<file path="src/rtl/register_ram_pkg.sv">
// Shared types and helpers for the dual-read register RAM: state encoding,
// size helpers and the byte-lane merge used on every write.
package register_ram_pkg;

  typedef enum logic {
    CLEAR = 1'b0,
    READY = 1'b1
  } state_t;

  // Widest word the merge helper handles; callers size-cast in and out.
  localparam int MAX_WIDTH = 256;
  localparam int IDX_W     = $clog2(MAX_WIDTH);

  typedef logic [MAX_WIDTH-1:0] word_t;

  function automatic int calc_lanes(input int data_width, input int byte_width);
    return data_width / byte_width;
  endfunction

  function automatic int calc_depth(input int addr_width);
    return 2 ** addr_width;
  endfunction

  // Bit i comes from new_word when the lane that owns it is enabled.
  function automatic word_t merge(input word_t old_word, input word_t new_word,
                                  input word_t lane_enable, input int byte_width);
    word_t result;
    for (int i = 0; i < MAX_WIDTH; i++) begin
      result[IDX_W'(i)] = lane_enable[IDX_W'(i / byte_width)] ? new_word[IDX_W'(i)]
                                                               : old_word[IDX_W'(i)];
    end
    return result;
  endfunction

endpackage

</file>
<file path="src/rtl/register_ram_bank.sv">
// One-write/one-read array with byte-enable write and registered read address.
// Reading through the registered address returns the word as updated on that edge.
module register_ram_bank
  import register_ram_pkg::*;
#(
  parameter int DATA_WIDTH = 32,
  parameter int BYTE_WIDTH = 8,
  parameter int ADDR_WIDTH = 3
) (
  input  logic                             clock,
  input  logic                             write_enable,
  input  logic [ADDR_WIDTH-1:0]            write_address,
  input  logic [DATA_WIDTH/BYTE_WIDTH-1:0] byte_enable,
  input  logic [DATA_WIDTH-1:0]            data_input,
  input  logic [ADDR_WIDTH-1:0]            read_address,
  output logic [DATA_WIDTH-1:0]            read_data
);

  localparam int DEPTH = calc_depth(ADDR_WIDTH);

  logic [DATA_WIDTH-1:0] mem [DEPTH];
  logic [ADDR_WIDTH-1:0] read_address_q;

  always_ff @(posedge clock) begin
    if (write_enable) begin
      mem[write_address] <= DATA_WIDTH'(merge(word_t'(mem[write_address]), word_t'(data_input),
                                              word_t'(byte_enable), BYTE_WIDTH));
    end
    read_address_q <= read_address;
  end

  assign read_data = mem[read_address_q];

endmodule

</file>
<file path="src/rtl/register_ram_mp.sv">
// Register-set memory with one byte-enabled write port, two latency-1 read ports
// with hold-on-disable, and a clear sequencer that zero-fills the array after reset.
module register_ram_mp
  import register_ram_pkg::*;
#(
  parameter int                          DATA_WIDTH     = 32,
  parameter int                          BYTE_WIDTH     = 8,
  parameter int                          ADDR_WIDTH     = 3,
  parameter int                          CLEAR_ON_RESET = 1,
  parameter logic [DATA_WIDTH-1:0]       CLEAR_VALUE    = '0
) (
  input  logic                             clock,
  input  logic                             reset,
  output logic                             ready,
  input  logic                             write_enable,
  input  logic [ADDR_WIDTH-1:0]            write_address,
  input  logic [DATA_WIDTH/BYTE_WIDTH-1:0] byte_enable,
  input  logic [DATA_WIDTH-1:0]            data_input,
  input  logic                             read_enable_a,
  input  logic [ADDR_WIDTH-1:0]            read_address_a,
  output logic [DATA_WIDTH-1:0]            read_data_a,
  input  logic                             read_enable_b,
  input  logic [ADDR_WIDTH-1:0]            read_address_b,
  output logic [DATA_WIDTH-1:0]            read_data_b,
  output state_t                           debug_state
);

  localparam int LANES = calc_lanes(DATA_WIDTH, BYTE_WIDTH);
  localparam int DEPTH = calc_depth(ADDR_WIDTH);

  // ready is a level status, not a per-transfer handshake: while it is low every
  // write and read request is discarded; while high each request is accepted on
  // the edge it is presented, with no back-pressure.
  state_t                state_q, state_d;
  logic [ADDR_WIDTH:0]   count_q, count_d;
  logic                  bank_we;
  logic [ADDR_WIDTH-1:0] bank_addr;
  logic [LANES-1:0]      bank_be;
  logic [DATA_WIDTH-1:0] bank_din;

  always_comb begin
    state_d   = state_q;
    count_d   = count_q;
    bank_we   = 1'b0;
    bank_addr = write_address;
    bank_be   = byte_enable;
    bank_din  = data_input;
    case (state_q)
      CLEAR: begin
        if (CLEAR_ON_RESET != 0) begin
          bank_we   = 1'b1;
          bank_addr = count_q[ADDR_WIDTH-1:0];
          bank_be   = '1;
          bank_din  = CLEAR_VALUE;
          count_d   = count_q + 1'b1;
          if (count_q == (ADDR_WIDTH+1)'(DEPTH - 1)) state_d = READY;
        end else begin
          state_d = READY;
        end
      end
      READY: bank_we = write_enable;
    endcase
    if (reset) bank_we = 1'b0;
  end

  always_ff @(posedge clock) begin
    if (reset) begin
      state_q <= CLEAR;
      count_q <= '0;
    end else begin
      state_q <= state_d;
      count_q <= count_d;
    end
  end

  assign ready       = (state_q == READY);
  assign debug_state = state_q;

  logic                  rd_en   [2];
  logic [ADDR_WIDTH-1:0] rd_addr [2];
  logic [DATA_WIDTH-1:0] rd_data [2];

  assign rd_en[0]   = read_enable_a;
  assign rd_en[1]   = read_enable_b;
  assign rd_addr[0] = read_address_a;
  assign rd_addr[1] = read_address_b;

  // Same-edge forwarding comes from the bank: its array updates and its read
  // address registers on the capture edge, so the output shows the merged word.
  // fresh_q marks the cycle right after a capture; afterwards hold_q freezes
  // the word so later writes to that entry do not leak into a disabled port.
  for (genvar p = 0; p < 2; p++) begin : g_port
    logic [DATA_WIDTH-1:0] bank_data;
    logic [DATA_WIDTH-1:0] hold_q;
    logic                  fresh_q;

    register_ram_bank #(
      .DATA_WIDTH(DATA_WIDTH),
      .BYTE_WIDTH(BYTE_WIDTH),
      .ADDR_WIDTH(ADDR_WIDTH)
    ) u_bank (
      .clock        (clock),
      .write_enable (bank_we),
      .write_address(bank_addr),
      .byte_enable  (bank_be),
      .data_input   (bank_din),
      .read_address (rd_addr[p]),
      .read_data    (bank_data)
    );

    always_ff @(posedge clock) begin
      if (reset || state_q != READY) begin
        fresh_q <= 1'b0;
        hold_q  <= '0;
      end else begin
        if (fresh_q) hold_q <= bank_data;
        fresh_q <= rd_en[p];
      end
    end

    assign rd_data[p] = fresh_q ? bank_data : hold_q;
  end

  assign read_data_a = rd_data[0];
  assign read_data_b = rd_data[1];

endmodule

</file>
<file path="config.mk">
export PLATFORM = ihp-sg13g2
export DESIGN_NAME = register_ram_mp
export DESIGN_NICKNAME = d
export VERILOG_FILES = /design/src/rtl/register_ram_pkg.sv /design/src/rtl/register_ram_bank.sv /design/src/rtl/register_ram_mp.sv
export SDC_FILE = /design/constraint.sdc
export NUM_CORES = 1
export LEC_CHECK = 0
export BUFFER_PORTS_ARGS = -buffer_cell sg13g2_buf_2
export CORE_ASPECT_RATIO = 0.6
export CORE_UTILIZATION = 60
export DETAILED_ROUTE_END_ITERATION = 7
export PLACE_DENSITY = 0.81
export SETUP_SLACK_MARGIN = 0.4
export SLEW_MARGIN = 20
export SYNTH_ARGS = -nofsm -noshare
export SYNTH_HDL_FRONTEND = slang
export SYNTH_SLANG_ARGS = --single-unit
</file>
<file path="constraint.sdc">
create_clock -name clock -period 1.3 [get_ports clock]
set_input_delay 0.13 -clock clock [delete_from_list [all_inputs] [get_ports clock]]
set_output_delay 0.13 -clock clock [all_outputs]
set_load 0.03 [all_outputs]
</file>
==> impl_metrics.csv, run 1 <==
group,metric,value,unit
sta,min_period,1.60,ns
sta,final_critical_path_setup_slack,-0.300,ns
min_path,worst_hold_path_type,"in -> reg",
route,first_pass_iters,4,
route,route.detailed.drc,0,
cts,clkSlewWorstSetupHoldPaths,0.03,ns
synthesis,synth.area.top_cells,"dfrbpq_1, mux2_1, mux4_1",
synthesis,yosys-top-cells-count,"mux2_1, dfrbpq_1, buf_2",
synthesis,yosysMostFrequentCell,"mux2_1",
layout,layout-drive-gt1-share,23.9,%
global_route,vias_in_the_first_global_route,13600,
power,share_clk_of_total_power,37.6,%
setup_path,rr_worst_depth,13,
synthesis,synth_warnings,1,
synthesis,yosys.area_share.xor_xnor,0.130,%
sta,fanout_violations,0,
global_route,grt_start_max_net_pins,9,
floorplan,count_of_inserted_tapcells,0,
cts,h-tree-depth,3,
power,power_per_cell_area,578,nW/um^2
route,routed_wl,73500,um
run_status,violations,"setup timing",
route,drt-vias-per-instance,6.23,
setup_path,path_class,"reg -> out",
run,timing.max_cap.violations,0,
route,final_antenna_net_count,0,
power,power_frac_seq,55.0,%
synthesis,synth_flop_cell,"dfrbpq_1",
floorplan,fp.dieW,340,um
power,finalPower,25.7,mW
synthesis,syn-mean-instance-area,23.4,um^2
cts,worst_skew_pair.late_latency,0.28,ns
cts,cts_tree,"built",
placement,hpwl,48600,um
synthesis,post_synth_mux_area_share,37.5,%
power,total_switching_power,4.09,mW
route,initialDrtViolationCount,672,
placement,portBuffers,115,
power,internal-power,21.6,mW
floorplan,dieArea,74300,um^2
sta,max_freq,0.625,GHz
sta,maxSlewViolCount,0,
placement,postPlaceCellArea,38300,um^2
floorplan,floorplan.die.height,218,um
global_route,first_pass_grt_wire_length,105000,um
global_route,grt_overflow_total,0,
power,leakagePower,1160,nW
route,detailroute.via_count,13000,
synthesis,yosysUniqueCellTypes,28,
power,combinationalPowerShare,7.4,%
sta,fin_crit_sh,123,%
floorplan,initial_utilization,60.7,%
cts,cts.path.max_buffers,3,
floorplan,row_count,48,
run_status,run_status,"complete, but fails checks",
floorplan,io_pins,116,
power,power.ir.vdd_worst,5.60,mV
floorplan,core_area,55300,um^2
synthesis,synthesis.area,33600,um^2
cts,cts_buffers,51,
synthesis,yosys_register_bits,333,
synthesis,synth-compound-area-share,2.79,%
synthesis,post-synth-top-area-fraction,48.6,%
sta,setup_viol_count_final,125,
layout,fin_nets,2137,
setup_path,cp-start-kind,"flip-flop",
synthesis,synth_sequential_area_ratio,48.6,%
synthesis,synth_cells,1435,
layout,final_cell_area,44400,um^2
placement,routabilityCongestion,0.459,
synthesis,largest_family_of_logic_cells_by_synthesized_area,"multiplexers",
synthesis,synthDominantAreaCellType,"dfrbpq_1",
cts,cts_root_buffer,"buf_16",
global_route,grtUsageTotal,12.1,%
synthesis,post_synth_and_or_nand_nor_area_fraction,4.15,%
power,switching_share,15.9,%
sta,rsz_0062_raised_after_global_routing,"true",
sta,hold_viol,0,
setup_path,worst_setup_path_end_kind,"output pin",
setup_path,arrival,1.47,ns
setup_path,worst_ep_required_time,1.17,ns
cts,clock-sinks,333,
global_route,antenna_found_initial,0,
route,average_routed_wire_per_standard_cell,35.1,um
layout,area_growth_syn_to_layout,32.3,%
min_path,hold_path_depth,2,
layout,fillers,1751,
sta,worst_slew_margin_rel,90.8,%
setup_path,critPathMaxFanout,8,
sta,tightest_slew,0.232,ns
sta,fin_skew,0.00443,ns
layout,count_of_inserted_antenna_diode_cells,0,
kinds of logic (layout without fill, tap and decap cells):
logic type,after synthesis,count (layout)
mux,631,631
flops,333,333
buf+inv,227,552
simple gates,154,154
compound gates,86,86
xor+xnor,3,3
other cells,1,333
worst paths after layout:
path                                           from             endpoint  slack, ns
worst max-delay path                      flip-flop      read_data_a[29]      -0.30
worst min-delay path                          reset           count_q[3]       0.06
worst max register to register            flip-flop  g_port[0].hold_q[6]      -0.21
worst min register to register  g_port[0].hold_q[8]  g_port[0].hold_q[8]       0.30
area by class of cell:
type	instances	area [um^2]	area share [%]
clock buffers	58	2610	5.88
tie cells	333	2420	5.44
multi-input cells	874	15400	34.6
inverters	63	356	0.801
repair buffers	431	7320	16.5
flip-flops and latches	333	16300	36.8
power by group through the flow:
stage,logic [mW],registers (mW),clock network (mW)
after floorplan,1.30,14.2,0
after global placement,1.52,14.2,0
after detailed placement,1.54,14.2,0
after CTS,1.75,14.1,9.65
after global routing,1.98,14.1,10.0
final,1.90,14.1,9.67
placed cells by master (no fill, tap or decap), types with 17 or more instances in the layout:
cell / n
buf_4: 44
buf_8: 123
buf_1: 119
tiehi: 333
mux2_2: 63
a22oi_1: 58
buf_2: 95
inv_1: 62
mux4_1: 56
nor2_1: 17
dfrbpq_1: 327
nor2_2: 19
mux2_1: 512
and2_1: 37
buf_16: 100
state kept, by name, indices dropped and copies added (netlist names), named ones only:
name,flops
g_port.hold_q,64
debug_state,1
g_port.u_bank.mem,256
count_q,4
g_port.fresh_q,2
metrics by stage:
stage | TNS, ns | instances | worst slack (ns) | utilization (%) | hold WS [ns]
after global routing | -27.61 | 2092 | -0.378 | 80.3 | 0.0245
after global placement | -0.272 | 1912 | -0.0519 | 69.2 | 0.222
after CTS | -15.39 | 2039 | -0.284 | 78.2 | 0.0185
final | -14.74 | 2092 | -0.300 | 80.3 | 0.0636
after detailed placement | -0.782 | 1912 | -0.0738 | 69.2 | 0.222
after floorplan | 0 | 1767 | 0.188 | - | 0.162
per-layer routing:
metal | vias up | routed length [um] | track usage, %
Metal1 | 6448 | - | -
Metal2 | 6230 | 39500 | 29.7
Metal3 | 350 | 31500 | 19.5
Metal4 | 5 | 2370 | 0.415
Metal5 | - | 23 | 0
timing repair:
action                                  4_1_cts  5_1_grt
endpoints found under the setup margin      389      391
endpoints found under the hold margin         8        0
pin swaps                                    33       39
setup buffers                                61       53
resized for setup                           223       77
hold buffers                                  8        0
critical path: stages (launching register included):
cell	delay [ns]
dfrbpq_2	0.21
buf_8	0.10
buf_16	0.10
buf_16	0.08
mux2_1	0.18
nor2_2	0.07
nor4_2	0.19
mux2_2	0.17
buf_8	0.08
Note: power is estimated with default switching activity, not from simulation.
==> inputs of run 2 (changes only) <==
CORE_MARGIN = 20   (was not set)
RECOVER_POWER = 100   (was not set)
==> run 2 against run 1 <==
Sequential share of layout area decreased by 0.45 points. Largest power group unchanged. Combinational power is 4% higher. Die area rose by 3.8%. Critical endpoint is now read_data_a[4]. Critical path type unchanged. Final area rose by 1.2%. The flow still finishes with violations (setup timing). Power rose by 0.48%.
==> impl_metrics.csv, run 2 (same netlist as run 1, synthesis figures left out) <==
group,metric,value,unit
run_status,run_status,"complete, but fails checks",
run_status,violations,"setup timing",
cts,worst_skew_pair.late_latency,0.29,ns
floorplan,initial_utilization,62.0,%
route,first_pass_iters,5,
min_path,hold_path.startpoint,"reset",
layout,area_growth_syn_to_layout,33.9,%
setup_path,worst_ep_required_time,1.17,ns
floorplan,dieArea,77100,um^2
route,drt-vias-per-instance,6.52,
layout,commonest_non_fill_non_tap_cells_in_the_layout,"mux2_1, tiehi, dfrbpq_1",
floorplan,row_count,47,
sta,fin_crit_sh,122,%
global_route,grt_overflow_total,0,
cts,clkSlewWorstSetupHoldPaths,0.03,ns
sta,maxSlewViolCount,0,
sta,setup_viol_count_final,276,
sta,tightest_slew,0.229,ns
min_path,worst_hold_path_type,"in -> reg",
setup_path,worst_setup_path_end_kind,"output pin",
cts,clock-sinks,333,
placement,hpwl,49700,um
power,power_per_cell_area,574,nW/um^2
setup_path,arrival,1.45,ns
placement,portBuffers,115,
setup_path,cp-start-kind,"flip-flop",
setup_path,crit_buf_inv,4,
sta,hold_viol,0,
cts,cts_root_buffer,"buf_16",
global_route,grtUsageTotal,12.5,%
setup_path,crit_path_cell_trace,"buf_8, buf_1, buf_8, mux2_1, mux4_1, mux2_2, buf_4",
floorplan,io_pins,116,
layout,count_of_inserted_antenna_diode_cells,0,
setup_path,crit-reg2reg-launch,"debug_state",
placement,routabilityCongestion,0.477,
route,initialDrtViolationCount,872,
layout,fin_nets,2151,
layout,top_register,"g_port.u_bank.mem",
floorplan,core_area,54200,um^2
sta,rsz_0062_raised_after_global_routing,"true",
floorplan,fp.dieW,345,um
route,routed_wl,79800,um
cts,h-tree-depth,3,
setup_path,critical_path.most_common_cell,"buf_8",
cts,cts_tree,"built",
layout,fillers,1556,
global_route,vias_in_the_first_global_route,13900,
layout,largest_register_ff_count,256,
global_route,first_pass_grt_wire_length,110000,um
route,average_routed_wire_per_standard_cell,37.9,um
layout,share_of_the_core_filled_with_cells,83.0,%
power,leakagePower,1080,nW
power,power.ir.vdd_worst,12.4,mV
sta,worst_slew_margin_rel,90.9,%
layout,most_frequent_standard_cell_in_the_layout_excluding_fill_and_tap_cells,"mux2_1",
setup_path,critPathMaxFanout,6,
global_route,grt_start_max_net_pins,9,
layout,fin_cells,2106,
route,final_antenna_net_count,0,
floorplan,floorplan.die.height,223,um
layout,layout-drive-gt1-share,24.2,%
sta,min_period,1.58,ns
setup_path,path_class,"reg -> out",
sta,fanout_violations,0,
sta,max_freq,0.632,GHz
floorplan,count_of_inserted_tapcells,0,
route,route.detailed.drc,0,
cts,cts.path.max_buffers,3,
run,timing.max_cap.violations,0,
global_route,antenna_found_initial,1,
cts,cts_buffers,51,
setup_path,standard_cell_with_the_maximum_stage_delay_on_the_critical_path,"dfrbpq_2",
sta,fin_skew,0.0107,ns
placement,numPlacedInstances,1902,
layout,biggestRegsByFlops,"g_port.u_bank.mem: 256 flops, g_port.hold_q: 64 flops, count_q: 4 flops",
setup_path,critical-path-top-delay-family,"multiplexers",
setup_path,cpPeakStageDelay,0.22,ns
route,detailroute.via_count,13700,
sta,final_critical_path_setup_slack,-0.283,ns
==> run 2: final timing paths <==
check	to	slack, ns	depth (start not counted)
max	read_data_a[4]	-0.28	7
min	debug_state	0.09	2
max reg2reg	g_port[1].u_bank.mem[1][19]	-0.14	7
min reg2reg	g_port[0].hold_q[2]	0.30	2
==> run 2: power by group <==
group,internal [mW],switching (mW),total [mW]
sequential,14.0,0.0821,14.1
combinational,1.17,0.800,1.97
clock,6.43,3.29,9.71
==> run 2: worst register-to-register path, stage by stage, from the launching register on <==
cell and delay, ns:
dfrbpq_1 0.25, buf_1 0.17, nand2b_1 0.15, o21ai_1 0.15, buf_2 0.14, nand3b_1 0.16
buf_8 0.15, mux2_1 0.15
==> run 2: final cells by class <==
class	count	area (um^2)	area share, %
Sequential cell	333	16300	36.3
Multi-Input combinational cell	874	15400	34.3
Timing Repair Buffer	445	7850	17.5
Clock buffer	58	2610	5.80
Tie cell	333	2420	5.38
Inverter	63	356	0.791
==> run 2: timing repair <==
item                                    in CTS  in global routing
setup buffers                               86                 52
pin swaps                                   44                 52
hold endpoints to repair                     8                  0
hold buffers                                 8                  0
endpoints found under the setup margin     391                392
gates resized for setup                    303                 70
==> run 2: through the flow <==
stage	area, um^2	hold WS (ns)	power [mW]	setup WS [ns]	TNS (ns)
after detailed placement	38100	0.221	15.7	-0.0715	-0.765
after global routing	44900	0.0569	26.2	-0.392	-50.96
after CTS	44000	0.0397	25.5	-0.304	-16.48
final	44900	0.0916	25.8	-0.283	-25.46
after floorplan	37300	0.162	15.5	0.188	0
after global placement	38100	0.221	15.7	-0.0511	-0.276
==> run 2: routing by layer <==
layer	track usage, %	wire (um)	vias up
Metal2	31.2	42300	6715
Metal4	0.421	4500	7
Metal5	0	58	-
Metal1	-	-	6482
Metal3	19.8	33000	527
==> inputs of run 3 (changes only) <==
CORE_MARGIN = not set   (was 20)
==> run 3 against run 2 <==
The flow still finishes with violations (setup timing). Sequential power about the same. Register-to-register slack lost 0.11 ns. Via count fell by 5.0%. Combinational power decreased by 4%. Fmax decreased by 0.84%. Final area decreased by 1.3%. Power decreased by 0.53%. Die area shrank 3.7%. Sequential share of layout area is 0.48 points higher. Highest routed layer unchanged.
==> impl_metrics.csv, run 3 (same netlist as run 1, synthesis figures left out) <==
group,metric,value,unit
layout,biggestRegsByFlops,"g_port.u_bank.mem: 256 flops, g_port.hold_q: 64 flops, count_q: 4 flops",
setup_path,worst_setup_path_end_kind,"output pin",
sta,tightest_slew,0.226,ns
sta,fin_skew,0.00546,ns
route,initialDrtViolationCount,677,
route,final_antenna_net_count,0,
layout,layout-drive-gt1-share,23.5,%
run,timing.max_cap.violations,0,
cts,worst_skew_pair.late_latency,0.28,ns
placement,portBuffers,115,
route,average_routed_wire_per_standard_cell,35.1,um
layout,register_area,16300,um^2
placement,postPlaceCellArea,38300,um^2
layout,fillers,1760,
floorplan,core_area,55300,um^2
cts,cts_tree,"built",
setup_path,cp-start-kind,"flip-flop",
route,routed_wl,73500,um
layout,area_growth_syn_to_layout,32.2,%
run_status,violations,"setup timing",
sta,min_period,1.60,ns
run_status,run_status,"complete, but fails checks",
route,first_pass_iters,4,
sta,fin_hold_ws,0.0574,ns
cts,clkSlewWorstSetupHoldPaths,0.03,ns
placement,hpwl,48600,um
sta,rsz_0062_raised_after_global_routing,"true",
layout,largest_register_ff_count,256,
global_route,antenna_found_initial,0,
global_route,grtUsageTotal,12.1,%
sta,setup-tns-final,-48.58,ns
floorplan,dieArea,74300,um^2
floorplan,io_pins,116,
layout,multiInputGateArea,15400,um^2
global_route,first_pass_grt_wire_length,105000,um
cts,clock-sinks,333,
layout,count_of_inserted_antenna_diode_cells,0,
min_path,worst_hold_path_type,"in -> reg",
sta,hold_viol,0,
placement,detailedPlace.worstSlack,-0.0738,ns
setup_path,worst_ep_required_time,1.17,ns
cts,h-tree-depth,3,
power,leakagePower,1160,nW
floorplan,floorplan.die.height,218,um
power,finalPower,25.7,mW
route,detailroute.via_count,13000,
sta,max_freq,0.627,GHz
floorplan,fp.dieW,340,um
floorplan,initial_utilization,60.7,%
sta,setup_viol_count_final,355,
setup_path,path_class,"reg -> out",
power,power.ir.vdd_worst,5.60,mV
global_route,grt_overflow_total,0,
sta,worst_slew_margin_rel,91.0,%
min_path,hold_path.startpoint,"reset",
layout,final_cell_area,44400,um^2
setup_path,critPathMaxFanout,8,
global_route,grt_start_max_net_pins,9,
layout,fin_cells,2092,
sta,final_critical_path_setup_slack,-0.296,ns
power,power_per_cell_area,579,nW/um^2
placement,numPlacedInstances,1912,
sta,maxSlewViolCount,0,
placement,routabilityCongestion,0.459,
route,drt-vias-per-instance,6.23,
layout,fin_nets,2137,
sta,fin_crit_sh,123,%
global_route,vias_in_the_first_global_route,13600,
layout,most_frequent_standard_cell_in_the_layout_excluding_fill_and_tap_cells,"mux2_1",
cts,cts.path.max_buffers,3,
setup_path,crit-reg2reg-launch,"debug_state",
cts,cts_root_buffer,"buf_16",
floorplan,count_of_inserted_tapcells,0,
floorplan,row_count,48,
layout,top_register,"g_port.u_bank.mem",
setup_path,arrival,1.47,ns
route,route.detailed.drc,0,
sta,fanout_violations,0,
layout,commonest_non_fill_non_tap_cells_in_the_layout,"mux2_1, tiehi, dfrbpq_1",
layout,share_of_the_core_filled_with_cells,80.2,%
cts,cts_buffers,51,
==> run 3: power by group <==
part / internal (mW) / switching (mW)
Clock: 6.43 / 3.23
Combinational: 1.12 / 0.766
Sequential: 14.0 / 0.0781
==> run 3: area by class of cell <==
class	instances	share of cell area (%)
multi-input cells	874	34.7
clock buffers	58	5.88
tie cells	333	5.45
repair buffers	431	16.4
inverters	63	0.802
flip-flops and latches	333	36.8
==> run 3: metal layers <==
metal,wire length (um),GRT usage [%],share of wire (%)
Metal5,19,0,0.026
Metal4,2480,0.415,3.4
Metal3,31500,19.5,43
Metal2,39500,29.7,54
==> run 3: critical path: stages (launching register included) <==
cell,delay [ns]
dfrbpq_2,0.21
buf_8,0.11
buf_16,0.10
buf_16,0.08
mux2_1,0.18
nor2_2,0.07
nor4_2,0.19
mux2_2,0.17
buf_8,0.08
==> run 3: timing repair <==
action | CTS | global route
pin swaps | 33 | 39
endpoints found under the setup margin | 389 | 391
cloned | 0 | 0
hold endpoints to repair | 8 | 0
setup buffers | 61 | 53
gates resized for setup | 223 | 77
hold buffers | 8 | 0
==> run 3: path summary, 6_finish.rpt <==
check | cells after the start | slack [ns] | end
setup reg to reg | 8 | -0.25 | g_port[1].u_bank.mem[1][20]
setup / recovery | 8 | -0.30 | read_data_a[29]
hold reg to reg | 2 | 0.30 | g_port[0].hold_q[19]
hold / removal | 2 | 0.06 | count_q[3]
